This run uses the IHP SG13G2 PDK with a modified .lib file. The gates' delay, capacitance and power values were changed, so the results differ from those of the original IHP SG13G2. The other PDK files (.lef, .gds, wire RC) are unchanged.

### config.mk
export PLATFORM = ihp-sg13g2
export DESIGN_NAME = mul_half_precision_seq
export DESIGN_NICKNAME = d
export VERILOG_FILES = /design/src/rtl/mul_half_precision_seq.sv
export SDC_FILE = /design/constraint.sdc
export NUM_CORES = 1
export LEC_CHECK = 0
export ABC_AREA = 0
export BUFFER_PORTS_ARGS = -buffer_cell sg13g2_buf_2
export CAP_MARGIN = 15
export CORE_MARGIN = 24
export CORE_UTILIZATION = 50
export DETAILED_ROUTE_END_ITERATION = 7
export LIB_FILES = /design/modified/sg13g2_stdcell_typ_1p20V_25C.lib
export PLACE_DENSITY = 0.76
export SLEW_MARGIN = 10
export SYNTH_ARGS = -nofsm -noshare
export SYNTH_HDL_FRONTEND = slang
export SYNTH_SLANG_ARGS = --single-unit
### constraint.sdc
create_clock -name i_Clk -period 5.7 [get_ports i_Clk]
set_clock_uncertainty 0.15 [all_clocks]
set_input_delay 0.285 -clock i_Clk [delete_from_list [all_inputs] [get_ports i_Clk]]
set_output_delay 0.285 -clock i_Clk [all_outputs]
set_load 0.02 [all_outputs]
### src/rtl/mul_half_precision_seq.sv
`default_nettype none
// ============================================================================
// Module      : mul_half_precision_seq
// Description : Sequential half-precision multiplier. An 11-cycle shift-add
//               loop forms the significand product, a single normalise cycle
//               builds the result, and the result is held until the next start.
// Revision    : 1.0 - initial release
// ============================================================================
module mul_half_precision_seq (
    input  logic        i_Clk,
    input  logic        i_Reset,
    input  logic        i_Start,
    input  logic [15:0] i_MultiplicandA,
    input  logic [15:0] i_MultiplierB,
    output logic [15:0] o_Product,
    output logic        o_Exception,
    output logic        o_Busy,
    output logic        o_Done
);

    typedef enum logic [1:0] {
        IDLE = 2'd0,
        MULT = 2'd1,
        NORM = 2'd2,
        DONE = 2'd3
    } state_t;

    localparam logic [15:0] c_SATURATE = 16'h7FFF;
    localparam logic [15:0] c_ZERO     = 16'h0000;
    localparam logic [3:0]  c_LAST_BIT = 4'd10;
    localparam logic [6:0]  c_BIAS     = 7'd15;
    localparam logic [6:0]  c_EXP_MAX  = 7'd31;

    state_t      state_q, state_d;
    logic [3:0]  count_q, count_d;
    logic [21:0] acc_q, acc_d;
    logic [10:0] sig_a_q, sig_a_d;
    logic [10:0] sig_b_q, sig_b_d;
    logic [4:0]  exp_a_q, exp_a_d;
    logic [4:0]  exp_b_q, exp_b_d;
    logic        sign_q, sign_d;
    logic [15:0] product_q, product_d;
    logic        exception_q, exception_d;

    // Operand field decode, used only in IDLE when a start is accepted
    logic [4:0]  w_exp_a_in;
    logic [4:0]  w_exp_b_in;
    logic        w_special_in;
    logic        w_zero_in;

    // Normalisation results, meaningful only while in NORM
    logic        w_norm;
    logic [9:0]  w_mant;
    logic [6:0]  w_exp;
    logic        w_underflow;
    logic        w_overflow;

    // Decode incoming exponent fields for the infinity/NaN and zero shortcuts
    always_comb begin
        w_exp_a_in   = i_MultiplicandA[14:10];
        w_exp_b_in   = i_MultiplierB[14:10];
        w_special_in = (w_exp_a_in == 5'd31) || (w_exp_b_in == 5'd31);
        w_zero_in    = (w_exp_a_in == 5'd0)  || (w_exp_b_in == 5'd0);
    end

    // Normalise the 22-bit significand product and form the signed exponent
    always_comb begin
        w_norm      = acc_q[21];
        w_mant      = w_norm ? acc_q[20:11] : acc_q[19:10];
        // Two's-complement in 7 bits: range is -13..46, so bit 6 is the sign
        w_exp       = {2'b00, exp_a_q} + {2'b00, exp_b_q}
                      + {6'b000000, w_norm} - c_BIAS;
        w_underflow = w_exp[6] || (w_exp == 7'd0);
        w_overflow  = !w_exp[6] && (w_exp >= c_EXP_MAX);
    end

    // Next-state, datapath and result computation
    always_comb begin
        state_d     = state_q;
        count_d     = count_q;
        acc_d       = acc_q;
        sig_a_d     = sig_a_q;
        sig_b_d     = sig_b_q;
        exp_a_d     = exp_a_q;
        exp_b_d     = exp_b_q;
        sign_d      = sign_q;
        product_d   = product_q;
        exception_d = exception_q;

        case (state_q)
            IDLE: begin
                if (i_Start) begin
                    sign_d  = i_MultiplicandA[15] ^ i_MultiplierB[15];
                    exp_a_d = w_exp_a_in;
                    exp_b_d = w_exp_b_in;
                    sig_a_d = {1'b1, i_MultiplicandA[9:0]};
                    sig_b_d = {1'b1, i_MultiplierB[9:0]};
                    count_d = 4'd0;
                    acc_d   = 22'd0;
                    // All-ones exponent outranks zero
                    if (w_special_in) begin
                        product_d   = c_SATURATE;
                        exception_d = 1'b1;
                        state_d     = DONE;
                    end else if (w_zero_in) begin
                        product_d   = c_ZERO;
                        exception_d = 1'b0;
                        state_d     = DONE;
                    end else begin
                        state_d     = MULT;
                    end
                end
            end
            MULT: begin
                if (sig_b_q[count_q]) begin
                    acc_d = acc_q + ({11'd0, sig_a_q} << count_q);
                end
                if (count_q == c_LAST_BIT) begin
                    count_d = 4'd0;
                    state_d = NORM;
                end else begin
                    count_d = count_q + 4'd1;
                end
            end
            NORM: begin
                if (w_overflow) begin
                    product_d   = c_SATURATE;
                    exception_d = 1'b1;
                end else if (w_underflow) begin
                    product_d   = c_ZERO;
                    exception_d = 1'b1;
                end else begin
                    product_d   = {sign_q, w_exp[4:0], w_mant};
                    exception_d = 1'b0;
                end
                state_d = DONE;
            end
            DONE: begin
                state_d = IDLE;
            end
            default: begin
                state_d = IDLE;
            end
        endcase
    end

    // State and datapath registers with asynchronous reset
    always_ff @(posedge i_Clk or posedge i_Reset) begin
        if (i_Reset) begin
            state_q     <= IDLE;
            count_q     <= 4'd0;
            acc_q       <= 22'd0;
            sig_a_q     <= 11'd0;
            sig_b_q     <= 11'd0;
            exp_a_q     <= 5'd0;
            exp_b_q     <= 5'd0;
            sign_q      <= 1'b0;
            product_q   <= 16'h0000;
            exception_q <= 1'b0;
        end else begin
            state_q     <= state_d;
            count_q     <= count_d;
            acc_q       <= acc_d;
            sig_a_q     <= sig_a_d;
            sig_b_q     <= sig_b_d;
            exp_a_q     <= exp_a_d;
            exp_b_q     <= exp_b_d;
            sign_q      <= sign_d;
            product_q   <= product_d;
            exception_q <= exception_d;
        end
    end

    // Status outputs decode directly from the registered state
    always_comb begin
        o_Product   = product_q;
        o_Exception = exception_q;
        o_Busy      = (state_q != IDLE);
        o_Done      = (state_q == DONE);
    end

endmodule
`default_nettype wire

### ihp-sg13g2_excerpts/config.mk
# Some lines of ihp-sg13g2/config.mk
# A value set with ?= is a default, which the design's own settings replace.
export DONT_USE_CELLS += \
sg13g2_lgcp_1 \
sg13g2_sighold \
sg13g2_slgcp_1 \
sg13g2_dfrbp_2
export IO_PLACER_V ?= Metal2
export IO_PLACER_H ?= Metal3
export CORE_MARGIN ?= 17.5
export PLACE_DENSITY ?= 0.65
export MIN_ROUTING_LAYER    ?= Metal2
export MAX_ROUTING_LAYER    ?= Metal5
### ihp-sg13g2_excerpts/tech.lef
# Some lines of ihp-sg13g2/lef/sg13g2_tech.lef
LAYER Metal1
  TYPE ROUTING ;
  DIRECTION HORIZONTAL ;
  PITCH 0.42 ;
  WIDTH 0.16 ;
END Metal1
LAYER Metal2
  TYPE ROUTING ;
  DIRECTION VERTICAL ;
  PITCH 0.48 ;
  WIDTH 0.20 ;
END Metal2
LAYER Metal3
  TYPE ROUTING ;
  DIRECTION HORIZONTAL ;
  PITCH 0.42 ;
  WIDTH 0.20 ;
END Metal3
LAYER Metal4
  TYPE ROUTING ;
  DIRECTION VERTICAL ;
  PITCH 0.48 ;
  WIDTH 0.20 ;
END Metal4
LAYER Metal5
  TYPE ROUTING ;
  DIRECTION HORIZONTAL ;
  PITCH 0.42 ;
  WIDTH 0.20 ;
END Metal5
# Some lines of ihp-sg13g2/lef/sg13g2_stdcell.lef
SITE CoreSite
  CLASS CORE ;
  SIZE 0.48 BY 3.78 ;
END CoreSite
### ihp-sg13g2_excerpts/setRC.tcl
# Some lines of ihp-sg13g2/setRC.tcl
# kohm/um and pF/um, for estimates until the routed wires are extracted.
set_layer_rc -layer Metal2 -resistance 2.53519E-03 -capacitance 1.69121E-04
set_layer_rc -layer Metal3 -resistance 1.54329E-03 -capacitance 1.82832E-04
set_layer_rc -layer Metal4 -resistance 6.31424E-04 -capacitance 1.66454E-04
set_layer_rc -layer Metal5 -resistance 6.84051E-04 -capacitance 8.57431E-05
set_wire_rc -signal -resistance 2.07259E-03 -capacitance 1.73072E-04
set_wire_rc -clock -resistance 2.48603E-03 -capacitance 1.44812E-04
### ihp-sg13g2_excerpts/modified/cells.lib
/* Modified .lib (not the original IHP SG13G2 values) */
/* An excerpt, not the whole library; the values are the modified ones that the flow read. Cells:
   for some kinds of gate, the type with the most instances after synthesis. Some cells of the worst
   setup path after layout are included. Delay tables are given for some arcs of that path, cut to
   the rows and columns near its slews and loads. Of an arc's conditions, only those that set its
   delay on the path are kept. Further tables are examples, with their first few index points only.
   Other cells, attributes and tables are omitted. */
/* /design/modified/sg13g2_stdcell_typ_1p20V_25C.lib (modified) */
library (sg13g2_stdcell_typ_1p20V_25C) {
  delay_model : table_lookup;
  capacitive_load_unit (1,pf);
  leakage_power_unit : "1pW";
  time_unit : "1ns";
  voltage_unit : "1V";
  nom_voltage : 1.2;
  power_lut_template (POWER_7x7ds1) {
    variable_1 : input_transition_time;
    variable_2 : total_output_net_capacitance;
  }
  lu_table_template (TIMING_DELAY_7x7ds1) {
    variable_1 : input_net_transition;
    variable_2 : total_output_net_capacitance;
  }
  power_lut_template (passive_POWER_7x1ds1) {
    variable_1 : input_transition_time;
  }
  cell (sg13g2_a21oi_1) {
    area : 9.072;
    cell_leakage_power : 143.096;
    pin (Y) {
      direction : "output";
      function : "!((A1*A2)+B1)";
      timing () {
        related_pin : "A2";
        timing_sense : negative_unate;
        timing_type : combinational;
        cell_fall (TIMING_DELAY_7x7ds1) {
          index_1 ("0.174, 0.3294, 0.6408");
          index_2 ("0.001, 0.0234, 0.039");
          values ( \
            "0.163706, 0.372182, 0.492361", \
            "0.210837, 0.46765, 0.601789", \
            "0.27493, 0.617233, 0.780927" \
          );
        }
      }
    }
    pin (A1) {
      direction : "input";
      capacitance : 0.0029235;
    }
    pin (A2) {
      direction : "input";
      capacitance : 0.00295801;
    }
    pin (B1) {
      direction : "input";
      capacitance : 0.00279194;
    }
  }
  cell (sg13g2_and2_1) {
    area : 9.072;
    cell_leakage_power : 147.243;
    pin (X) {
      direction : "output";
      function : "(A*B)";
      timing () {
        related_pin : "A";
        timing_sense : positive_unate;
        timing_type : combinational;
        cell_rise (TIMING_DELAY_7x7ds1) {
          index_1 ("0.0186, 0.0966");
          index_2 ("0.001, 0.0234, 0.039");
          values ( \
            "0.078231, 0.159397, 0.210966", \
            "0.116215, 0.198529, 0.250009" \
          );
        }
      }
    }
    pin (A) {
      direction : "input";
      capacitance : 0.00272054;
    }
    pin (B) {
      direction : "input";
      capacitance : 0.00271365;
    }
  }
  cell (sg13g2_buf_1) {
    area : 7.2576;
    cell_leakage_power : 123.555;
    pin (X) {
      direction : "output";
      function : "A";
      timing () {
        related_pin : "A";
        timing_sense : positive_unate;
        timing_type : combinational;
        cell_rise (TIMING_DELAY_7x7ds1) {
          index_1 ("0.0966, 0.174");
          index_2 ("0.039, 0.0648");
          values ( \
            "0.233379, 0.320275", \
            "0.259355, 0.346398" \
          );
        }
      }
    }
    pin (A) {
      direction : "input";
      capacitance : 0.002535;
    }
  }
  cell (sg13g2_dfrbpq_1) {
    area : 48.9888;
    cell_leakage_power : 495.201;
    pin (Q) {
      direction : "output";
      function : "IQ";
      timing () {
        related_pin : "CLK";
        timing_sense : non_unate;
        timing_type : rising_edge;
        cell_rise (TIMING_DELAY_7x7ds1) {
          index_1 ("0.0186, 0.0966");
          index_2 ("0.001, 0.0234");
          values ( \
            "0.168817, 0.23928", \
            "0.209394, 0.280478" \
          );
        }
      }
    }
    pin (CLK) {
      direction : "input";
      capacitance : 0.00271429;
      internal_power () {
        rise_power (passive_POWER_7x1ds1) {
          index_1 ("0.0186, 0.0966");
          values ( \
            "0.00607574, 0.00586328" \
          );
        }
      }
    }
    pin (D) {
      direction : "input";
      capacitance : 0.00139123;
    }
    pin (RESET_B) {
      direction : "input";
      capacitance : 0.00498493;
    }
    ff (IQ,IQN) {
      clear : "RESET_B'";
      clocked_on : "CLK";
      next_state : "D";
    }
  }
  cell (sg13g2_inv_1) {
    area : 5.4432;
    cell_leakage_power : 91.3546;
    pin (Y) {
      direction : "output";
      function : "!(A)";
      timing () {
        related_pin : "A";
        timing_sense : negative_unate;
        timing_type : combinational;
        cell_rise (TIMING_DELAY_7x7ds1) {
          index_1 ("0.0186, 0.0966, 0.174");
          index_2 ("0.001, 0.0234, 0.039");
          values ( \
            "0.0250889, 0.103574, 0.156327", \
            "0.0485967, 0.155402, 0.210257", \
            "0.0603403, 0.196457, 0.257709" \
          );
        }
      }
    }
    pin (A) {
      direction : "input";
      capacitance : 0.00375636;
    }
  }
  cell (sg13g2_mux2_1) {
    area : 18.144;
    cell_leakage_power : 256.193;
    pin (X) {
      direction : "output";
      function : "(!S*A0)+(S*A1)";
      timing () {
        related_pin : "S";
        timing_sense : negative_unate;
        timing_type : combinational;
        when : "(A0 * !A1)";
        cell_fall (TIMING_DELAY_7x7ds1) {
          index_1 ("0.174, 0.3294, 0.6408");
          index_2 ("0.001, 0.0234");
          values ( \
            "0.216458, 0.290251", \
            "0.250636, 0.324535", \
            "0.300627, 0.374553" \
          );
        }
      }
      internal_power () {
        related_pin : "S";
        rise_power (POWER_7x7ds1) {
          index_1 ("0.0186, 0.0966, 0.174");
          index_2 ("0.001, 0.0234, 0.039");
          values ( \
            "0.00481069, 0.00501241, 0.00502698", \
            "0.00476228, 0.00495377, 0.00498472", \
            "0.00474574, 0.00489971, 0.00493235" \
          );
        }
      }
    }
    pin (A0) {
      direction : "input";
      capacitance : 0.00336447;
    }
    pin (A1) {
      direction : "input";
      capacitance : 0.00349038;
    }
    pin (S) {
      direction : "input";
      capacitance : 0.00611088;
    }
  }
  cell (sg13g2_nand2_1) {
    area : 7.2576;
    cell_leakage_power : 62.5591;
    pin (Y) {
      direction : "output";
      function : "!(A*B)";
      timing () {
        related_pin : "A";
        timing_sense : negative_unate;
        timing_type : combinational;
        cell_rise (TIMING_DELAY_7x7ds1) {
          index_1 ("0.0186, 0.0966");
          index_2 ("0.001, 0.0234, 0.039");
          values ( \
            "0.0213549, 0.0816487, 0.12229", \
            "0.0410833, 0.121742, 0.163834" \
          );
        }
      }
    }
    pin (A) {
      direction : "input";
      capacitance : 0.00366513;
    }
    pin (B) {
      direction : "input";
      capacitance : 0.00378221;
    }
  }
  cell (sg13g2_nor2_1) {
    area : 7.2576;
    cell_leakage_power : 125.214;
    pin (Y) {
      direction : "output";
      function : "!(A+B)";
      timing () {
        related_pin : "A";
        timing_sense : negative_unate;
        timing_type : combinational;
        cell_rise (TIMING_DELAY_7x7ds1) {
          index_1 ("0.0186, 0.0966");
          index_2 ("0.001, 0.0234, 0.039");
          values ( \
            "0.0457232, 0.18848, 0.286339", \
            "0.0715156, 0.222404, 0.320592" \
          );
        }
      }
    }
    pin (A) {
      direction : "input";
      capacitance : 0.00380085;
    }
    pin (B) {
      direction : "input";
      capacitance : 0.00364882;
    }
  }
  cell (sg13g2_o21ai_1) {
    area : 9.072;
    cell_leakage_power : 182.362;
    pin (Y) {
      direction : "output";
      function : "!((A1+A2)*B1)";
      timing () {
        related_pin : "A1";
        timing_sense : negative_unate;
        timing_type : combinational;
        cell_rise (TIMING_DELAY_7x7ds1) {
          index_1 ("0.174, 0.3294, 0.6408");
          index_2 ("0.001, 0.0234, 0.039");
          values ( \
            "0.140077, 0.349031, 0.481913", \
            "0.172421, 0.411461, 0.549922", \
            "0.217786, 0.515411, 0.671243" \
          );
        }
      }
      internal_power () {
        related_pin : "B1";
        rise_power (POWER_7x7ds1) {
          index_1 ("0.0186, 0.0966, 0.174");
          index_2 ("0.001, 0.0234, 0.039");
          values ( \
            "0.00105295, 0.00137225, 0.00136751", \
            "0.00095759, 0.0012255, 0.00124973", \
            "0.00104978, 0.00113556, 0.00122034" \
          );
        }
      }
    }
    pin (A1) {
      direction : "input";
      capacitance : 0.00384357;
    }
    pin (A2) {
      direction : "input";
      capacitance : 0.00380828;
    }
    pin (B1) {
      direction : "input";
      capacitance : 0.00365898;
    }
  }
  cell (sg13g2_or3_1) {
    area : 12.7008;
    cell_leakage_power : 143.869;
    pin (X) {
      direction : "output";
      function : "(A+B+C)";
      timing () {
        related_pin : "B";
        timing_sense : positive_unate;
        timing_type : combinational;
        cell_fall (TIMING_DELAY_7x7ds1) {
          index_1 ("0.0966, 0.174");
          index_2 ("0.001, 0.0234, 0.039");
          values ( \
            "0.193777, 0.287093, 0.33452", \
            "0.21969, 0.314967, 0.362706" \
          );
        }
      }
    }
    pin (A) {
      direction : "input";
      capacitance : 0.00267206;
    }
    pin (B) {
      direction : "input";
      capacitance : 0.00260346;
    }
    pin (C) {
      direction : "input";
      capacitance : 0.00247517;
    }
  }
  cell (sg13g2_xnor2_1) {
    area : 14.5152;
    cell_leakage_power : 151.918;
    pin (Y) {
      direction : "output";
      function : "!(A^B)";
      timing () {
        related_pin : "A";
        timing_sense : non_unate;
        timing_type : combinational;
        cell_rise (TIMING_DELAY_7x7ds1) {
          index_1 ("0.0186, 0.0966, 0.174");
          index_2 ("0.001, 0.0234");
          values ( \
            "0.0609236, 0.208785", \
            "0.0917703, 0.244813", \
            "0.110933, 0.275931" \
          );
        }
      }
    }
    pin (A) {
      direction : "input";
      capacitance : 0.00702724;
    }
    pin (B) {
      direction : "input";
      capacitance : 0.00636039;
    }
  }
}
# results with the modified .lib
### Yosys cells after proc, flatten, opt, wreduce, memory -nomap -nowiden

Index checks and enable logic that the tools add are counted.

| operators by class | value |
|---|---|
| magnitude comparators | 2 |
| bitwise operators | 1 |
| equal/unequal tests | 10 |
| reduce and logical (&&, ||, !) cells | 17 |
| muxes and demuxes | 26 |
| shift operators | 1 |
| add/sub/neg operators | 5 |

Operators by type and width:

| kind | count |
|---|---|
| $mux 16 | 5 |
| $mux 22 | 2 |
| $pmux 22 s2 | 1 |
| $pmux 16 s2 | 1 |
| $add 22x22->22 | 1 |
| $shl 11x4->22 | 1 |
| $eq 5x5->1 const B | 2 |
| $logic_not 5->1 | 2 |
| $mux 10 | 1 |
| $mux 2 | 4 |
| $mux 4 | 2 |
| $pmux 2 s4 | 1 |
| $pmux 4 s2 | 1 |
| $add 6x1->7 | 1 |
| $ge 7x5->1 const B | 1 |
| $logic_not 7->1 | 1 |
| $sub 7x4->7 const B | 1 |
| $add 5x5->6 | 1 |
| $mux 1 | 6 |
| $ne 2x2->1 const B | 3 |
| $reduce_and 2->1 | 3 |
| $reduce_and 3->1 | 2 |
| $reduce_bool 2->1 | 3 |
| $lt 4x5->1 const B | 1 |
| other kinds (12) | 15 |

| word-level totals | value |
|---|---|
| output and inout bits | 19 |
| input port bits | 35 |
| logic and storage cells | 72 |
| register bits after elaboration | 78 |

### Longest topological paths before layout

| logic depth | value |
|---|---|
| word-level depth | 8 |
| gate-level depth with buffers | 17 |
| gate-level depth less buffers | 13 |

### Worst setup path after synthesis

Ideal clock, no wire load.

| path | value |
|---|---|
| kind | flip-flop to flip-flop |
| from | reg count_q[1] |
| to | reg acc_q[19] |
| arrival time | 3306 ps |
| buffers on the path | 4 |
| cell stages (with the launch flop) | 18 |
| clock period less this slack | 3610 ps |
| setup time | 154 ps |
| setup slack | 2090 ps |
| required time | 5396 ps |
| cells stage by stage | dfrbpq_1 > buf_16 > nor2_2 > and2_1 > buf_8 > a21o_2 > buf_8 > a22oi_1 > a221oi_1 > a21o_1 > o21ai_1 > buf_4 > a221oi_1 > o21ai_1 > a21o_2 > and3_1 > or3_1 > a22oi_1 |

| between the ends | value |
|---|---|
| word-level cells in the longest chain between the ends | 4 |
| elaborated cells on any way between the ends | 8 |
| those cells by class | add/sub: 1; eq/ne: 1; shift: 1; mux: 4; reduce/logical: 1 |

RTL lines:

| item | line | RTL |
|---|---|---|
| start: declaration | 35 | `logic [3:0] count_q, count_d;` |
| start signal: assignment | 162 | `count_q <= count_d;` |
| $shl 11x4->22 or $bmux 1 s4 (tied branches) | 116, 115 |  |
| $add 22x22->22 or $mux 1 (tied branches) | 116, 115 |  |
| $mux 22 or $ne 2x2->1 (tied branches) | - |  |
| $pmux 22 s2 or $reduce_and 3->1 (tied branches) | - |  |
| end signal: assignment | 152 | `acc_q <= 22'd0;` |
| end signal: assignment | 163 | `acc_q <= acc_d;` |
| end: declaration | 36 | `logic [21:0] acc_q, acc_d;` |

Several ways; a longest one is shown, not always the timed one. The select of a mux whose other input is x is not followed.
A chain may end at the register's enable or synchronous reset.

### Worst setup path after layout

Same ends and word-level chain as after synthesis.

### Use of the excerpt's cells after synthesis

Cells by type:

| cell | count | total area (um2) |
|---|---|---|
| o21ai_1 | 105 | 952.6 |
| dfrbpq_1 | 77 | 3772.1 |
| nand2_1 | 67 | 486.3 |
| mux2_1 | 54 | 979.8 |
| nor2_1 | 48 | 348.4 |
| a21oi_1 | 47 | 426.4 |
| buf_1 | 33 | 239.5 |
| inv_1 | 33 | 179.6 |
| and2_1 | 28 | 254.0 |
| xnor2_1 | 15 | 217.7 |
| or3_1 | 7 | 88.9 |
| other types (28) | 214 | 2825.8 |
| total | 728 | 10771.0 |

### Slew, load and delay along the final worst setup path

Loads are pin plus wire capacitance. Wire resistance can move a delay away from a plain table lookup.

| start of the path | value |
|---|---|
| kind | flip-flop to flip-flop |
| clock arrival at the launching flip-flop | 0.3883 ns |

Arcs:

| cell | arc | edges | input wire delay (ns) | input transition (ns) | output load (pF) | cell delay (ns) | arrival at the output (ns) |
|---|---|---|---|---|---|---|---|
| dfrbpq_1 | CLK->Q | rise->rise | 0.0000 | 0.0398 | 0.0107 | 0.2105 | 0.5988 |
| buf_2 | A->X | rise->rise | 0.0001 | 0.0570 | 0.0622 | 0.2014 | 0.8002 |
| buf_1 | A->X | rise->rise | 0.0008 | 0.1610 | 0.0600 | 0.3256 | 1.1266 |
| mux2_1 | S->X | rise->fall | 0.0004 | 0.3008 | 0.0113 | 0.2784 | 1.4053 |
| mux4_1 | A3->X | fall->fall | 0.0001 | 0.0674 | 0.0092 | 0.2468 | 1.6522 |
| a22oi_1 | B1->Y | fall->rise | 0.0001 | 0.0655 | 0.0288 | 0.4334 | 2.0857 |
| a21oi_1 | A2->Y | rise->fall | 0.0004 | 0.4859 | 0.0071 | 0.3242 | 2.4102 |
| a21o_1 | A2->X | fall->fall | 0.0000 | 0.2117 | 0.0085 | 0.3294 | 2.7396 |
| a21o_1 | B1->X | fall->fall | 0.0000 | 0.0800 | 0.0072 | 0.2389 | 2.9786 |
| o21ai_1 | A2->Y | fall->rise | 0.0001 | 0.0754 | 0.0366 | 0.4095 | 3.3882 |
| a221oi_1 | A1->Y | rise->fall | 0.0009 | 0.4689 | 0.0124 | 0.4558 | 3.8448 |
| o21ai_1 | A1->Y | fall->rise | 0.0001 | 0.3420 | 0.0153 | 0.3282 | 4.1732 |
| a21o_2 | A1->X | rise->rise | 0.0001 | 0.2576 | 0.0113 | 0.3418 | 4.5151 |
| a21oi_2 | A2->Y | rise->fall | 0.0001 | 0.0839 | 0.0078 | 0.1429 | 4.6581 |
| or3_1 | B->X | fall->fall | 0.0000 | 0.1171 | 0.0048 | 0.2164 | 4.8745 |
| a22oi_1 | A2->Y | fall->rise | 0.0000 | 0.0501 | 0.0035 | 0.1581 | 5.0326 |

| end of the path | value |
|---|---|
| arrival time | 5.0326 ns |
| required time | 5.7769 ns |
| setup slack | 0.7443 ns |

# results with the modified .lib
==> metrics <==
status finished with violations; violated checks fanout limit; Seq/Total Area, Yosys approximately a third; Metal4 WL 1290 um; Synth Instances roughly 730; layout cell share with drive strength beyond 1 a little over a tenth; IO buf count 53; routed len/inst between 20 and 30 um; H-tree depth 4; Final Util between 50% and 60%; via count between 5k and 6k; Worst Setup Start Kind flip-flop; final hold vios 0; antenna violations before repair 0; Metal2 usage between 20% and 30%; Mapped Area about 0.011 sq mm; Fillers ~1.1k; die footprint between 0.03 and 0.04 sq mm; via/cell ratio 7.00; Final #Nets roughly 860; global-route wire length before repair about 37000 um; Tmin final 4.96 ns; clock latency on the worst-skew pair between 0.3 and 0.4 ns; endpoint kind of the worst setup timing path flip-flop; cell row count 38; CP Max Fanout 8; Netlist cell types 39; highest cell delay on the worst timing path roughly 0.46 ns; RSZ-0062 raised after global routing no; hpwl dp 17100 um; worst slew pin tran around 0.63 ns; starting density of the core 51.2%; clock sinks between 70 and 80; critical path, cell by cell buf_2 > buf_1 > mux2_1 > mux4_1 > a22oi_1 > a21oi_1 > a21o_1 > a21o_1 > o21ai_1 > a221oi_1 > o21ai_1 > a21o_2 > a21oi_2 > or3_1 > a22oi_1; drt drc 0; final setup fails 0; critical path class flip-flop to flip-flop; max cap viols 0; #FFs+latches synth just under 80; max_slew headroom between 70% and 80%; post-CTS setup buffer count 0; Metal4 GRT Util less than 1%; Clk pin slew, worst setup/hold paths ~0.04 ns; Cell Pwr Density 226 mW/mm^2; maximum root-to-sink buffer count 2; Metal2 wire length approximately 12000 um; Leakage 0.565 uW; Crit path buffers/inverters 2; I/O pins between 50 and 60; chip width 195 um; ANT cells 0; Metal3 Use GR roughly 12%; TritonCTS buffer count 17; CTS tree done; syn avg cell area between 10 and 15 sq um; core area around 0.021 sq mm; Metal3 wire length 9400 um; busiest grt layer Metal2; commonest cells after routing, fill and taps aside 105 x o21ai_1, 77 x dfrbpq_1, 67 x nand2_1; P&R area growth vs syn 14.5%; number of global-route vias before repair between 5k and 6k; Root Driver buf_8; WP data arrival about 5.0 ns; Worst IR Drop VDD between 0.004 and 0.005 V; Syn Nets 763; slowest stage cell on the critical path a221oi_1; # Taps 0; final WL 22700 um; PostCTS Resize Cnt 0; cell family with the largest share of critical-path delay compound AO/OA/AOI/OAI gates; Final Slew Violations 0; post-route ant nets 0; Overall Global Routing Usage 8.04%; setup TNS 0 ns; yosys warns 1; GRT Residual Overflow 0; pins over their fanout limit 1; GP Congestion between 0.5 and 0.6; Initial DRC Count between 300 and 400; commonest non-fill, non-tap cell in the layout o21ai_1; Min-Delay Path Class input pin to flip-flop; die height between 150 and 200 um; CP required 5.78 ns; pin count of the biggest net entering global routing 17; DR pass1 iterations 5; period utilization between 80 and 90%; Highest Clock Rate between 0.2 and 0.25 GHz
-- cell families after synthesis --
kind of cell	after synthesis	synth area share, %
compound gates	225	21.3
xor+xnor	23	3.10
buf+inv	92	7.41
flops	77	35.0
mux	66	13.2
simple gates	245	19.9
-- cell type report --
type / count / area (sq um) / share of cell area [%]
flip-flops and latches: 77 / 3770 / 30.6
repair buffers: 137 / 1370 / 11.1
multi-input cells: 559 / 6200 / 50.3
clock buffers: 20 / 777 / 6.30
inverters: 37 / 209 / 1.69
-- state kept, by name, indices dropped and copies added, names as in the netlist --
| register | count |
|---|---|
| state_q | 2 |
| sig_a_q | 11 |
| exp_a_q | 5 |
| o_Exception | 1 |
| exp_b_q | 5 |
| sig_b_q | 10 |
| acc_q | 22 |
| sign_q | 1 |
| count_q | 4 |
| o_Product | 16 |
-- tightest hold or removal path: cells and delay by family --
family / cells / cell delay, ns
buf+inv: 2 / 0.15
compound gates: 1 / 0.08
-- power by group --
group          internal [uW]  switching (uW)
clock                    226             192
combinational            449            1150
sequential               594             179
total                   1270            1520
-- cells in the mapped netlist --
| master | instances | area (sq um) |
|---|---|---|
| buf_4 | 5 | 72.6 |
| inv_2 | 4 | 29.0 |
| buf_1 | 33 | 240 |
| nand4_1 | 7 | 76.2 |
| and2_1 | 28 | 254 |
| nor2b_2 | 1 | 12.7 |
| or4_1 | 1 | 14.5 |
| a21oi_1 | 47 | 426 |
| nand3_1 | 16 | 145 |
| or3_2 | 1 | 14.5 |
| buf_8 | 6 | 142 |
| a21o_1 | 20 | 254 |
| or3_1 | 7 | 88.9 |
| o21ai_1 | 105 | 953 |
| mux4_1 | 11 | 419 |
| a221oi_1 | 18 | 261 |
| nor2_2 | 2 | 21.8 |
| and3_1 | 9 | 114 |
| mux2_2 | 1 | 20.0 |
| a21o_2 | 2 | 29.0 |
| nand2_1 | 67 | 486 |
| buf_2 | 10 | 90.7 |
| nand2b_1 | 15 | 136 |
| dfrbpq_1 | 77 | 3770 |
| nor3_2 | 1 | 16.3 |
| xnor2_1 | 15 | 218 |
| a21oi_2 | 5 | 72.6 |
| nor4_1 | 4 | 43.5 |
| nor2_1 | 48 | 348 |
| nor3_1 | 14 | 127 |
| and4_1 | 3 | 43.5 |
| a22oi_1 | 28 | 304 |
| mux2_1 | 54 | 980 |
| nand3b_1 | 4 | 50.8 |
| xor2_1 | 8 | 116 |
| inv_1 | 33 | 180 |
| nor2b_1 | 10 | 90.7 |
| buf_16 | 1 | 45.4 |
| or2_1 | 7 | 63.5 |
-- timing repair --
item,in CTS,in global routing
hold buffers,31,0
endpoints found under the hold margin,30,0
setup endpoints to repair,0,0
-- path summary, 6_finish.rpt --
path | start | end | slack, ns | cells after the start
setup / recovery | count_q[1] | acc_q[19] | 0.74 | 15
setup reg to reg | count_q[1] | acc_q[19] | 0.74 | 15
hold / removal | i_MultiplicandA[14] | exp_a_q[4] | 0.03 | 3
hold reg to reg | sign_q | sign_q | 0.18 | 2
max in group asynchronous | i_Reset | acc_q[6] | 4.37 | 5
min in group asynchronous | i_Reset | sig_b_q[5] | 0.07 | 2
-- per-layer routing --
layer / part of all wire [%] / vias to the layer above
Metal5: 0.38 / -
Metal4: 5.7 / 12
Metal3: 41 / 269
Metal2: 53 / 2660
Metal1: - / 2870
-- through the flow --
step / std cells / instance area, sq um / setup slack [ns] / hold WS (ns) / power [uW]
final: 830 / 12300 / 0.744 / 0.0252 / 2790
after global routing: 830 / 12300 / 0.434 / 0.0129 / 3030
after CTS: 830 / 12300 / 0.837 / 0.00955 / 2760
after detailed placement: 779 / 11000 / 0.864 / 0.180 / 2320
after global placement: 779 / 11000 / 1.07 / 0.155 / 2250
after floorplan: 728 / 10800 / 2.09 / 0.142 / 1950
Power figures use the tool's default switching activity.
